**config.mk**
```make
export PLATFORM = ihp-sg13g2
export DESIGN_NAME = pwl_sincos_pipe
export DESIGN_NICKNAME = d
export VERILOG_FILES = /design/src/rtl/pwl_sincos_pipe.sv
export SDC_FILE = /design/constraint.sdc
export NUM_CORES = 1
export LEC_CHECK = 0
export ABC_AREA = 1
export BUFFER_PORTS_ARGS = -buffer_cell sg13g2_buf_4
export CORE_ASPECT_RATIO = 0.6
export CORE_MARGIN = 17
export CORE_UTILIZATION = 35
export CTS_BUF_LIST = sg13g2_buf_2 sg13g2_buf_4 sg13g2_buf_8
export DETAILED_ROUTE_END_ITERATION = 8
export PLACE_DENSITY = 0.58
export SLEW_MARGIN = 15
export SYNTH_ARGS = -nofsm -noshare
export SYNTH_HDL_FRONTEND = slang
export SYNTH_SLANG_ARGS = --single-unit
```
**constraint.sdc**
```tcl
create_clock -name clk -period 9 [get_ports clk]
set_input_delay 1.8 -clock clk [delete_from_list [all_inputs] [get_ports clk]]
set_output_delay 1.8 -clock clk [all_outputs]
set_load 0.02 [all_outputs]
```
**src/rtl/pwl_sincos_pipe.sv**
```systemverilog
// rtl/pwl_sincos_pipe.sv - piecewise-linear sin/cos generator, 3-stage valid/ready pipeline
module pwl_sincos_pipe #(
  parameter int WIDTH    = 16,
  parameter int FRAC     = 8,
  parameter int SEG_BITS = 3
) (
  input  logic                clk,
  input  logic                rst_n,
  input  logic                in_valid,
  output logic                in_ready,
  input  logic [WIDTH-1:0]    phase,
  input  logic                mode,
  output logic                out_valid,
  input  logic                out_ready,
  output logic [WIDTH-1:0]    y,
  input  logic                cfg_we,
  input  logic [SEG_BITS-1:0] cfg_addr,
  input  logic [WIDTH-1:0]    cfg_slope,
  input  logic [WIDTH-1:0]    cfg_icpt
);

  localparam int SEGS = 1 << SEG_BITS;
  localparam int T    = WIDTH - 2 - SEG_BITS;
  localparam logic [WIDTH-1:0]  QTR     = {2'b01, {(WIDTH-2){1'b0}}};
  localparam logic signed [WIDTH:0] POS_LIM = {2'b00, {(WIDTH-1){1'b1}}};
  localparam logic signed [WIDTH:0] NEG_LIM = {2'b11, {(WIDTH-2){1'b0}}, 1'b1};

  if (WIDTH < SEG_BITS + 4 || FRAC >= WIDTH) begin : g_bad_params
    $error("pwl_sincos_pipe: WIDTH must be >= SEG_BITS+4 and > FRAC");
  end

  logic [WIDTH-1:0] slope_tab [SEGS];
  logic [WIDTH-1:0] icpt_tab  [SEGS];

  logic adv;
  assign adv      = !out_valid || out_ready;
  assign in_ready = adv;

  // S1 fold: cos is sin shifted by a quarter turn, odd quadrants mirror the offset
  logic [WIDTH-1:0]    p;
  logic [1:0]          q;
  logic [WIDTH-3:0]    r, rm;
  logic [SEG_BITS-1:0] seg;
  assign p   = phase + (mode ? QTR : '0);
  assign q   = p[WIDTH-1:WIDTH-2];
  assign r   = p[WIDTH-3:0];
  assign rm  = q[0] ? ~r : r;
  assign seg = rm[WIDTH-3 -: SEG_BITS];

  logic                v1, v2;
  logic [WIDTH-1:0]    s1_slope, s1_icpt, s2_icpt;
  logic [T-1:0]        s1_t;
  logic                s1_neg, s2_neg;
  logic [2*WIDTH-1:0]  prod;

  logic signed [2*WIDTH-1:0] mul_a, mul_b;
  assign mul_a = {{WIDTH{s1_slope[WIDTH-1]}}, s1_slope};
  assign mul_b = {{(2*WIDTH-T){1'b0}}, s1_t};

  // The product never exceeds WIDTH+T+1 significant bits, so the slice is the exact shifted value
  logic signed [WIDTH:0] prod_sh, ssum;
  logic [WIDTH-1:0]      s_sat, y_next;
  logic                  prod_unused;
  assign prod_sh     = prod[T+WIDTH:T];
  assign prod_unused = ^{prod[2*WIDTH-1:T+WIDTH+1], prod[T-1:0]};
  assign ssum        = $signed({s2_icpt[WIDTH-1], s2_icpt}) + prod_sh;

  always_comb begin
    s_sat = ssum[WIDTH-1:0];
    if (ssum > POS_LIM)
      s_sat = POS_LIM[WIDTH-1:0];
    else if (ssum < NEG_LIM)
      s_sat = NEG_LIM[WIDTH-1:0];
    y_next = s2_neg ? -s_sat : s_sat;
  end

  always_ff @(posedge clk or negedge rst_n) begin
    if (!rst_n) begin
      for (int i = 0; i < SEGS; i++) begin
        slope_tab[i] <= '0;
        icpt_tab[i]  <= '0;
      end
    end else if (cfg_we) begin
      slope_tab[cfg_addr] <= cfg_slope;
      icpt_tab[cfg_addr]  <= cfg_icpt;
    end
  end

  always_ff @(posedge clk or negedge rst_n) begin
    if (!rst_n) begin
      v1        <= 1'b0;
      v2        <= 1'b0;
      out_valid <= 1'b0;
      s1_slope  <= '0;
      s1_icpt   <= '0;
      s1_t      <= '0;
      s1_neg    <= 1'b0;
      prod      <= '0;
      s2_icpt   <= '0;
      s2_neg    <= 1'b0;
      y         <= '0;
    end else if (adv) begin
      v1        <= in_valid;
      s1_slope  <= slope_tab[seg];
      s1_icpt   <= icpt_tab[seg];
      s1_t      <= rm[T-1:0];
      s1_neg    <= q[1];
      v2        <= v1;
      prod      <= mul_a * mul_b;
      s2_icpt   <= s1_icpt;
      s2_neg    <= s1_neg;
      out_valid <= v2;
      if (v2)
        y <= y_next;
    end
  end

endmodule
```
# --- Word level (Yosys, flattened, before mapping) ---
# Cells that the tools add are included.
word_totals:
  wordCells: 58
  reg_bits: 364
  out_inout_bits: 18
  inputBits: 57
op_classes:
  n_mul: 1
  muxes: 15
  bitwise: 3
  magnitude_cmp: 5
  reduce_logical: 4
  n_addsub: 3
op_table:
  columns: ["cell", "n"]
  rows:
  - ["$bwmux 128", 2]
  - ["$mux 16", 8]
  - ["$bmux 16 s3", 2]
  - ["$demux 16 s3", 1]
  - ["$mul 16x12->28", 1]
  - ["$add 16x17->17", 1]
  - ["$gt 17x16->1 const B", 1]
  - ["$lt 17x16->1 const B", 1]
  - ["$add 16x15->16", 1]
  - ["$neg 16->16", 1]
  - ["$mux 15", 1]
  - ["$mux 14", 1]
  - ["$not 14->14", 1]
  - ["$ge 4x4->1 const B", 2]
  - ["$not 3->4", 2]
  - ["$lt 4x1->1 const B", 1]
  - ["$reduce_and 2->1", 1]
  - ["$logic_and 1x1->1", 1]
  - ["$logic_not 1->1", 1]
  - ["$logic_or 1x1->1", 1]

# --- Depth between registers and ports, before layout ---
# Gate-level depths: netlist of run 1.
depth:
  depth_word: 8
  ltp_mapped: 39
  depth_no_buf: 37

# --- Worst setup path before layout of run 1 ---
# OpenSTA, ideal clock, no wires.
synth_path:
  kind: "input to output"
  from: "in out_ready"
  to: "out in_ready"
  path_stages: 5
  path_buffers: 3
  t_arrival_ns: 2.329
  setup_slack_ns: 4.871
  cell_sequence: "nor2b_1 > buf_1 > inv_1 > buf_1 > buf_1"
synth_via:
  elab_chain_cells: 1
synth_lines:
  columns: ["item", "line", "source"]
  rows:
  - ["start: declaration", "14", "input logic out_ready,"]
  - ["$logic_or 1x1->1", "36", "assign adv = !out_valid || out_ready;"]
  - ["end: declaration", "10", "output logic in_ready,"]
# Every way passes these cells.

# --- Worst setup path after layout of run 1 ---
layout_path:
  from: "in mode"
  to: "reg s1_slope[7]"
layout_via:
  elab_chain_cells: 7
layout_lines:
  columns: ["item", "line", "source"]
  rows:
  - ["start: declaration", "12", "input logic mode,"]
  - ["$mux 15", "44", "assign p = phase + (mode ? QTR : '0);"]
  - ["$add 16x15->16", "44", null]
  - ["$mux 14", "47", "assign rm = q[0] ? ~r : r;"]
  - ["$not 3->4 (implied by the code)", "104", "s1_slope <= slope_tab[seg];"]
  - ["$bmux 16 s3", "104", null]
  - ["$mux 16 (implied by the code) (2 in series)", "104", null]
  - ["end signal: assignment", "104", null]
  - ["end: declaration", "51", "logic [WIDTH-1:0] s1_slope, s1_icpt, s2_icpt;"]
# Every way passes these cells. The select of a mux whose other input is x is not followed.
# A chain may end at the register's enable or synchronous reset.

==> results of run 1 <==
## worst max path at each step
stage / depth (start not counted) / endpoint / startpoint / slack (ps)
5_1_grt: 17 / s1_slope[7]$_DFFE_PN0P_ / mode / 4620
6_report: 17 / s1_slope[7]$_DFFE_PN0P_ / mode / 4950
4_1_cts: 4 / in_ready / out_ready / 4940
2_1_floorplan: 5 / in_ready / out_ready / 4870
3_5_place_dp: 17 / s1_slope[8]$_DFFE_PN0P_ / mode / 4630
3_3_place_gp: 17 / s1_slope[7]$_DFFE_PN0P_ / mode / 4740
## worst max-delay path, delay by kind of cell
family | cells | cell delay (ps)
AOI/OAI and AO/OA | 3 | 200
buffers and inverters | 8 | 1450
and+or+nand+nor | 6 | 800
## synthesized netlist by cell type
| cell | count | share of area |
|---|---|---|
| xor2_1 | 141 | 0.047 |
| nor2b_1 | 38 | 0.0079 |
| nor3_1 | 5 | 0.0010 |
| nand2_2 | 55 | 0.014 |
| nand3b_1 | 6 | 0.0017 |
| buf_1 | 139 | 0.023 |
| nand2b_2 | 5 | 0.0017 |
| nand3_1 | 247 | 0.051 |
| xnor2_1 | 188 | 0.062 |
| a21oi_2 | 7 | 0.0023 |
| inv_2 | 6 | 0.0010 |
| buf_16 | 5 | 0.0052 |
| nor2b_2 | 3 | 0.00087 |
| a21o_1 | 35 | 0.010 |
| and2_1 | 39 | 0.0081 |
| inv_4 | 4 | 0.0010 |
| a22oi_1 | 22 | 0.0055 |
| or2_1 | 8 | 0.0017 |
| a21oi_1 | 186 | 0.039 |
| nand2_1 | 631 | 0.10 |
| buf_8 | 26 | 0.014 |
| nor2_1 | 146 | 0.024 |
| mux2_1 | 2 | 0.00083 |
| nand4_1 | 4 | 0.0010 |
| buf_2 | 19 | 0.0039 |
| o21ai_1 | 444 | 0.092 |
| buf_4 | 7 | 0.0023 |
| nor4_1 | 1 | 0.00025 |
| dfrbpq_1 | 353 | 0.40 |
| inv_1 | 310 | 0.039 |
| nand2b_1 | 181 | 0.038 |
| nor3_2 | 2 | 0.00075 |
| or2_2 | 4 | 0.0010 |
## through the flow
step / util / std cells
after floorplan: - / 3269
after CTS: 0.377 / 3484
final: 0.377 / 3484
after global routing: 0.377 / 3484
after global placement: 0.365 / 3424
after detailed placement: 0.365 / 3424
## placed cells by master (no fill, tap or decap), types with 57 or more instances in the layout
cell | netlist | routed
nand2_1 | 631 | 631
o21ai_1 | 444 | 444
dfrbpq_1 | 353 | 353
inv_1 | 310 | 312
buf_1 | 139 | 277
nand3_1 | 247 | 247
xnor2_1 | 188 | 188
a21oi_1 | 186 | 186
nand2b_1 | 181 | 181
nor2_1 | 146 | 146
xor2_1 | 141 | 141
buf_4 | 7 | 74
buf_8 | 26 | 57
## layout make-up
type	instances	area [sq um]	share of cell area
Clock buffer	57	1340	0.0292
Clock inverter	3	21.8	0.000472
Multi-Input combinational cell	2400	22600	0.490
Inverter	320	1770	0.0385
Sequential cell	353	17300	0.375
Timing Repair Buffer	351	3080	0.0669
## per-layer routing
metal / wire, um / part of all wire / vias up
Metal2: 40000 / 0.44 / 9541
Metal4: 543 / 0.0060 / 0
Metal1: - / - / 11100
Metal3: 50600 / 0.56 / 120
Metal5: 0 / 0 / -
## flip-flops by register name (all words and copies together), names as in the netlist
| register | cells |
|---|---|
| slope_tab | 128 |
| s2_neg | 1 |
| s1_t | 11 |
| s1_neg | 1 |
| v2 | 1 |
| v1 | 1 |
| y | 16 |
| icpt_tab | 128 |
| prod | 17 |
| s1_slope | 16 |
| s1_icpt | 16 |
| out_valid | 1 |
| s2_icpt | 16 |
## cells by family (layout without fill, tap and decap cells)
logic type | after synthesis | in the layout | share of synthesized area
compound gates | 694 | 694 | 0.149
xor+xnor | 329 | 329 | 0.109
buf+inv | 516 | 731 | 0.0891
flops | 353 | 353 | 0.395
mux | 2 | 2 | 0.000829
simple gates | 1375 | 1375 | 0.257
==> results.cfg, run 1 <==
[sta]
hold_slack_ps = 286
drv_fanout = 0
worst_slack_ps = 4950
grt_setup_unrepaired = false
skew_ps = 19.1
finalCritPeriodShare = 0.450
setup_violations = 0
slew_viol_final = 0
layout_min_cycle_time_ps = 4050
tightest_slew_ps = 591
hold_viol = 0
max_slew_margin = 0.764
finalSetupTns_ps = 0
fmax_mhz = 247

[layout]
area_growth_pct = 5.32
antenna_cells = 0
drive_above_1_share = 0.0626
fill_cells = 7991
stdcell_area_sq_um = 46100
nets = 3537

[clock_network]
clkLatencyLatePin_ps = 320
clock_path_buffers = 3
cts_resized = 0
cts_hold_buf = 0
clkTransAtPathRegs_ps = 30
root_buffer = buf_8
htreeDepth = 3
cts_sinks = 353
cts_buffers = 54
cts_setup_buffers = 0
cts_tree = done

[critical_path]
r2r_slack_ps = 5250
reg2regPathDepth = 30
crit_path_frequent_cell = buf_1
r2r_start = s1_slope[2]$_DFFE_PN0P_
rr_endpoint = prod[23]$_DFFE_PN0P_
worstSetupPathType = in2reg
cp.required_ps = 9190
cpPeakStageDelay_ps = 260
path_max_fanout = 8
start_kind = input port
path_cells = buf_4 > or2_1 > nand2_1 > nand2b_1 > nand2_1 > inv_1 > buf_1 > buf_1 > buf_1 > buf_1 > buf_1 > buf_1 > a21oi_1 > o21ai_1 > nand3_1 > nand3_1 > o21ai_1
critPathSlowestCell = nand2_1
arrival_ps = 4240
cp-end-kind = register

[floorplanning]
dieArea_sq_um = 151000
std_cell_rows = 71
fp.coreArea_sq_um = 122000
die_w_um = 490
start_util = 0.358
nWellTaps = 0
die_y_um = 308
io_pins = 75

[placement]
dpl-instance-area_sq_um = 44700
dp_hpwl_mm = 73.5
gp_congestion = 0.478
dp_slack_ps = 4630
portBuffers = 74

[worst_hold_path]
hp-class = reg2reg
worstHoldStart = icpt_tab[126]$_DFFE_PN0P_
holdPathStages = 2
min_to = icpt_tab[126]$_DFFE_PN0P_

[detailed_routing]
drt_iter0_drc = 819
ant_nets = 0
drc = 0
wirelength_mm = 91.2
vias_per_cell = 5.97
routedWlPerCell_um = 26.2
first_pass_iters = 4
vias = 20800

[grt]
track_usage = 0.0771
antenna_found_initial = 0
use_metal3 = 0.158
grt_first_pass_wirelength_mm = 141
grt_util_metal4 = 0
metal2_usage = 0.148
grt_pass1_vias = 22100
grt_max_degree = 9
overflow = 0
globalRoute.busiestLayer = Metal3

[outcome]
status = completed

[logic_synthesis]
ys_seq_area_frac = 0.395
synth_warnings = 1
syn_area_sq_um = 43800
synth_fp_nets = 3326
syn_inst = 3269
syn_area_per_cell_sq_um = 13.4
ys_ff_latch = 353
synth_cell_types = 33

[flow_run]
maxCapViolCount = 0
Power of run 1 is not shown: default switching activity piles up to over one toggle a cycle in this logic, so the estimate is an artifact.
==> run 2, diff against run 1 <==
clock period = 4.1 ns   (was 9 ns; I/O delays follow)
==> run 2 against run 1 <==
  * First-iteration DRC count down 4.5%
  * Critical path depth up 13
  * Utilization up 0.11 points
  * Routed wire length up 0.86%
  * Die area unchanged
  * Sequential cell count unchanged
  * Global-route usage up 0.12 points
  * Clock-buffer cell count up 1
==> results.cfg, run 2 (same netlist as run 1, synthesis figures left out) <==
[critical_path]
worstSetupPathType = reg2reg
cpPeakStageDelay_ps = 290
crit_path_frequent_cell = nand3_1
cp-end-kind = register
critPathSlowestCell = dfrbpq_1
arrival_ps = 3720
path_max_fanout = 8
cp.required_ps = 4300
start_kind = register

[grt]
grt_pass1_vias = 22100
overflow = 0
grt_max_degree = 9
track_usage = 0.0783
grt_first_pass_wirelength_mm = 142
antenna_found_initial = 0

[layout]
fill_cells = 7944
area_growth_pct = 5.62
top_regs = icpt_tab x128, slope_tab x128, prod x17
final_cell_mix = 631 x nand2_1, 444 x o21ai_1, 353 x dfrbpq_1
nets = 3549
drive_above_1_share = 0.0655
stdcell_area_sq_um = 46200
antenna_cells = 0
layout_commonest_cell = nand2_1

[worst_hold_path]
hp-class = reg2reg

[placement]
dp_hpwl_mm = 73.5
gp_congestion = 0.479
portBuffers = 74
dpl-instance-area_sq_um = 44800

[outcome]
status = completed

[sta]
drv_fanout = 0
fmax_mhz = 284
finalCritPeriodShare = 0.859
layout_min_cycle_time_ps = 3520
tightest_slew_ps = 528
skew_ps = 18.4
max_slew_margin = 0.790
grt_setup_unrepaired = false
finalSetupTns_ps = 0
slew_viol_final = 0
setup_violations = 0
hold_viol = 0

[clock_network]
cts_sinks = 353
clkTransAtPathRegs_ps = 30
htreeDepth = 3
cts_tree = done
cts_hold_buf = 0
clkLatencyLatePin_ps = 320
clock_path_buffers = 3
cts_resized = 0
root_buffer = buf_8
cts_setup_buffers = 0
cts_buffers = 54

[detailed_routing]
wirelength_mm = 92.0
routedWlPerCell_um = 26.3
vias_per_cell = 5.98
drc = 0
ant_nets = 0
vias = 20900
drt_iter0_drc = 782
first_pass_iters = 4

[floorplanning]
die_w_um = 490
std_cell_rows = 71
start_util = 0.358
nWellTaps = 0
dieArea_sq_um = 151000
io_pins = 75
fp.coreArea_sq_um = 122000
die_y_um = 308

[flow_run]
maxCapViolCount = 0
[run 2: cell types whose count changed in the layout (fill, tap and decap cells not counted), sizes merged]
cell,before,now
inv,323,321
buf,408,421
[run 2: final cells by class]
class,instances,area (sq um),share of cell area
Clock buffer,58,1370,0.0296
Inverter,320,1770,0.0384
Multi-Input combinational cell,2400,22600,0.488
Sequential cell,353,17300,0.374
Clock inverter,1,10.9,0.000236
Timing Repair Buffer,363,3200,0.0693
[run 2: critical path: cells and delay by family (launching register included)]
family	cells	cell delay (ps)
buffers and inverters	3	290
XOR/XNOR	2	350
flip-flops	1	290
AND/OR/NAND/NOR	20	1830
AO/OA/AOI/OAI	5	610
[run 2: worst paths after layout]
path | from | to | slack [ps] | cells past startpoint
worst max-delay path | s1_slope[2]$_DFFE_PN0P_ | prod[23]$_DFFE_PN0P_ | 580 | 30
worst min-delay path | slope_tab[85]$_DFFE_PN0P_ | slope_tab[85]$_DFFE_PN0P_ | 290 | 2
worst max register to register | s1_slope[2]$_DFFE_PN0P_ | prod[23]$_DFFE_PN0P_ | 580 | 30
worst min register to register | slope_tab[85]$_DFFE_PN0P_ | slope_tab[85]$_DFFE_PN0P_ | 290 | 2
max in group asynchronous | rst_n | slope_tab[114]$_DFFE_PN0P_ | 2330 | 5
min in group asynchronous | rst_n | icpt_tab[97]$_DFFE_PN0P_ | 870 | 2
[run 2: stage by stage]
step                      hold WS (ps)  cells  utilization  worst slack [ps]
final                              285   3495        0.378               577
after global routing               295   3495        0.378               172
after CTS                          288   3495        0.378               581
after detailed placement           279   3436        0.366               616
after global placement             275   3436        0.366               695
after floorplan                    266   3269            -              1200
[run 2: layer usage]
layer   track usage  routed length [um]  up-vias
Metal1            -                   -    11200
Metal3        0.160               51200      187
Metal4     0.000252                 984        2
Metal2        0.151               39800     9527
Metal5            0                  13        -
Power of run 2 is left out for the same reason.
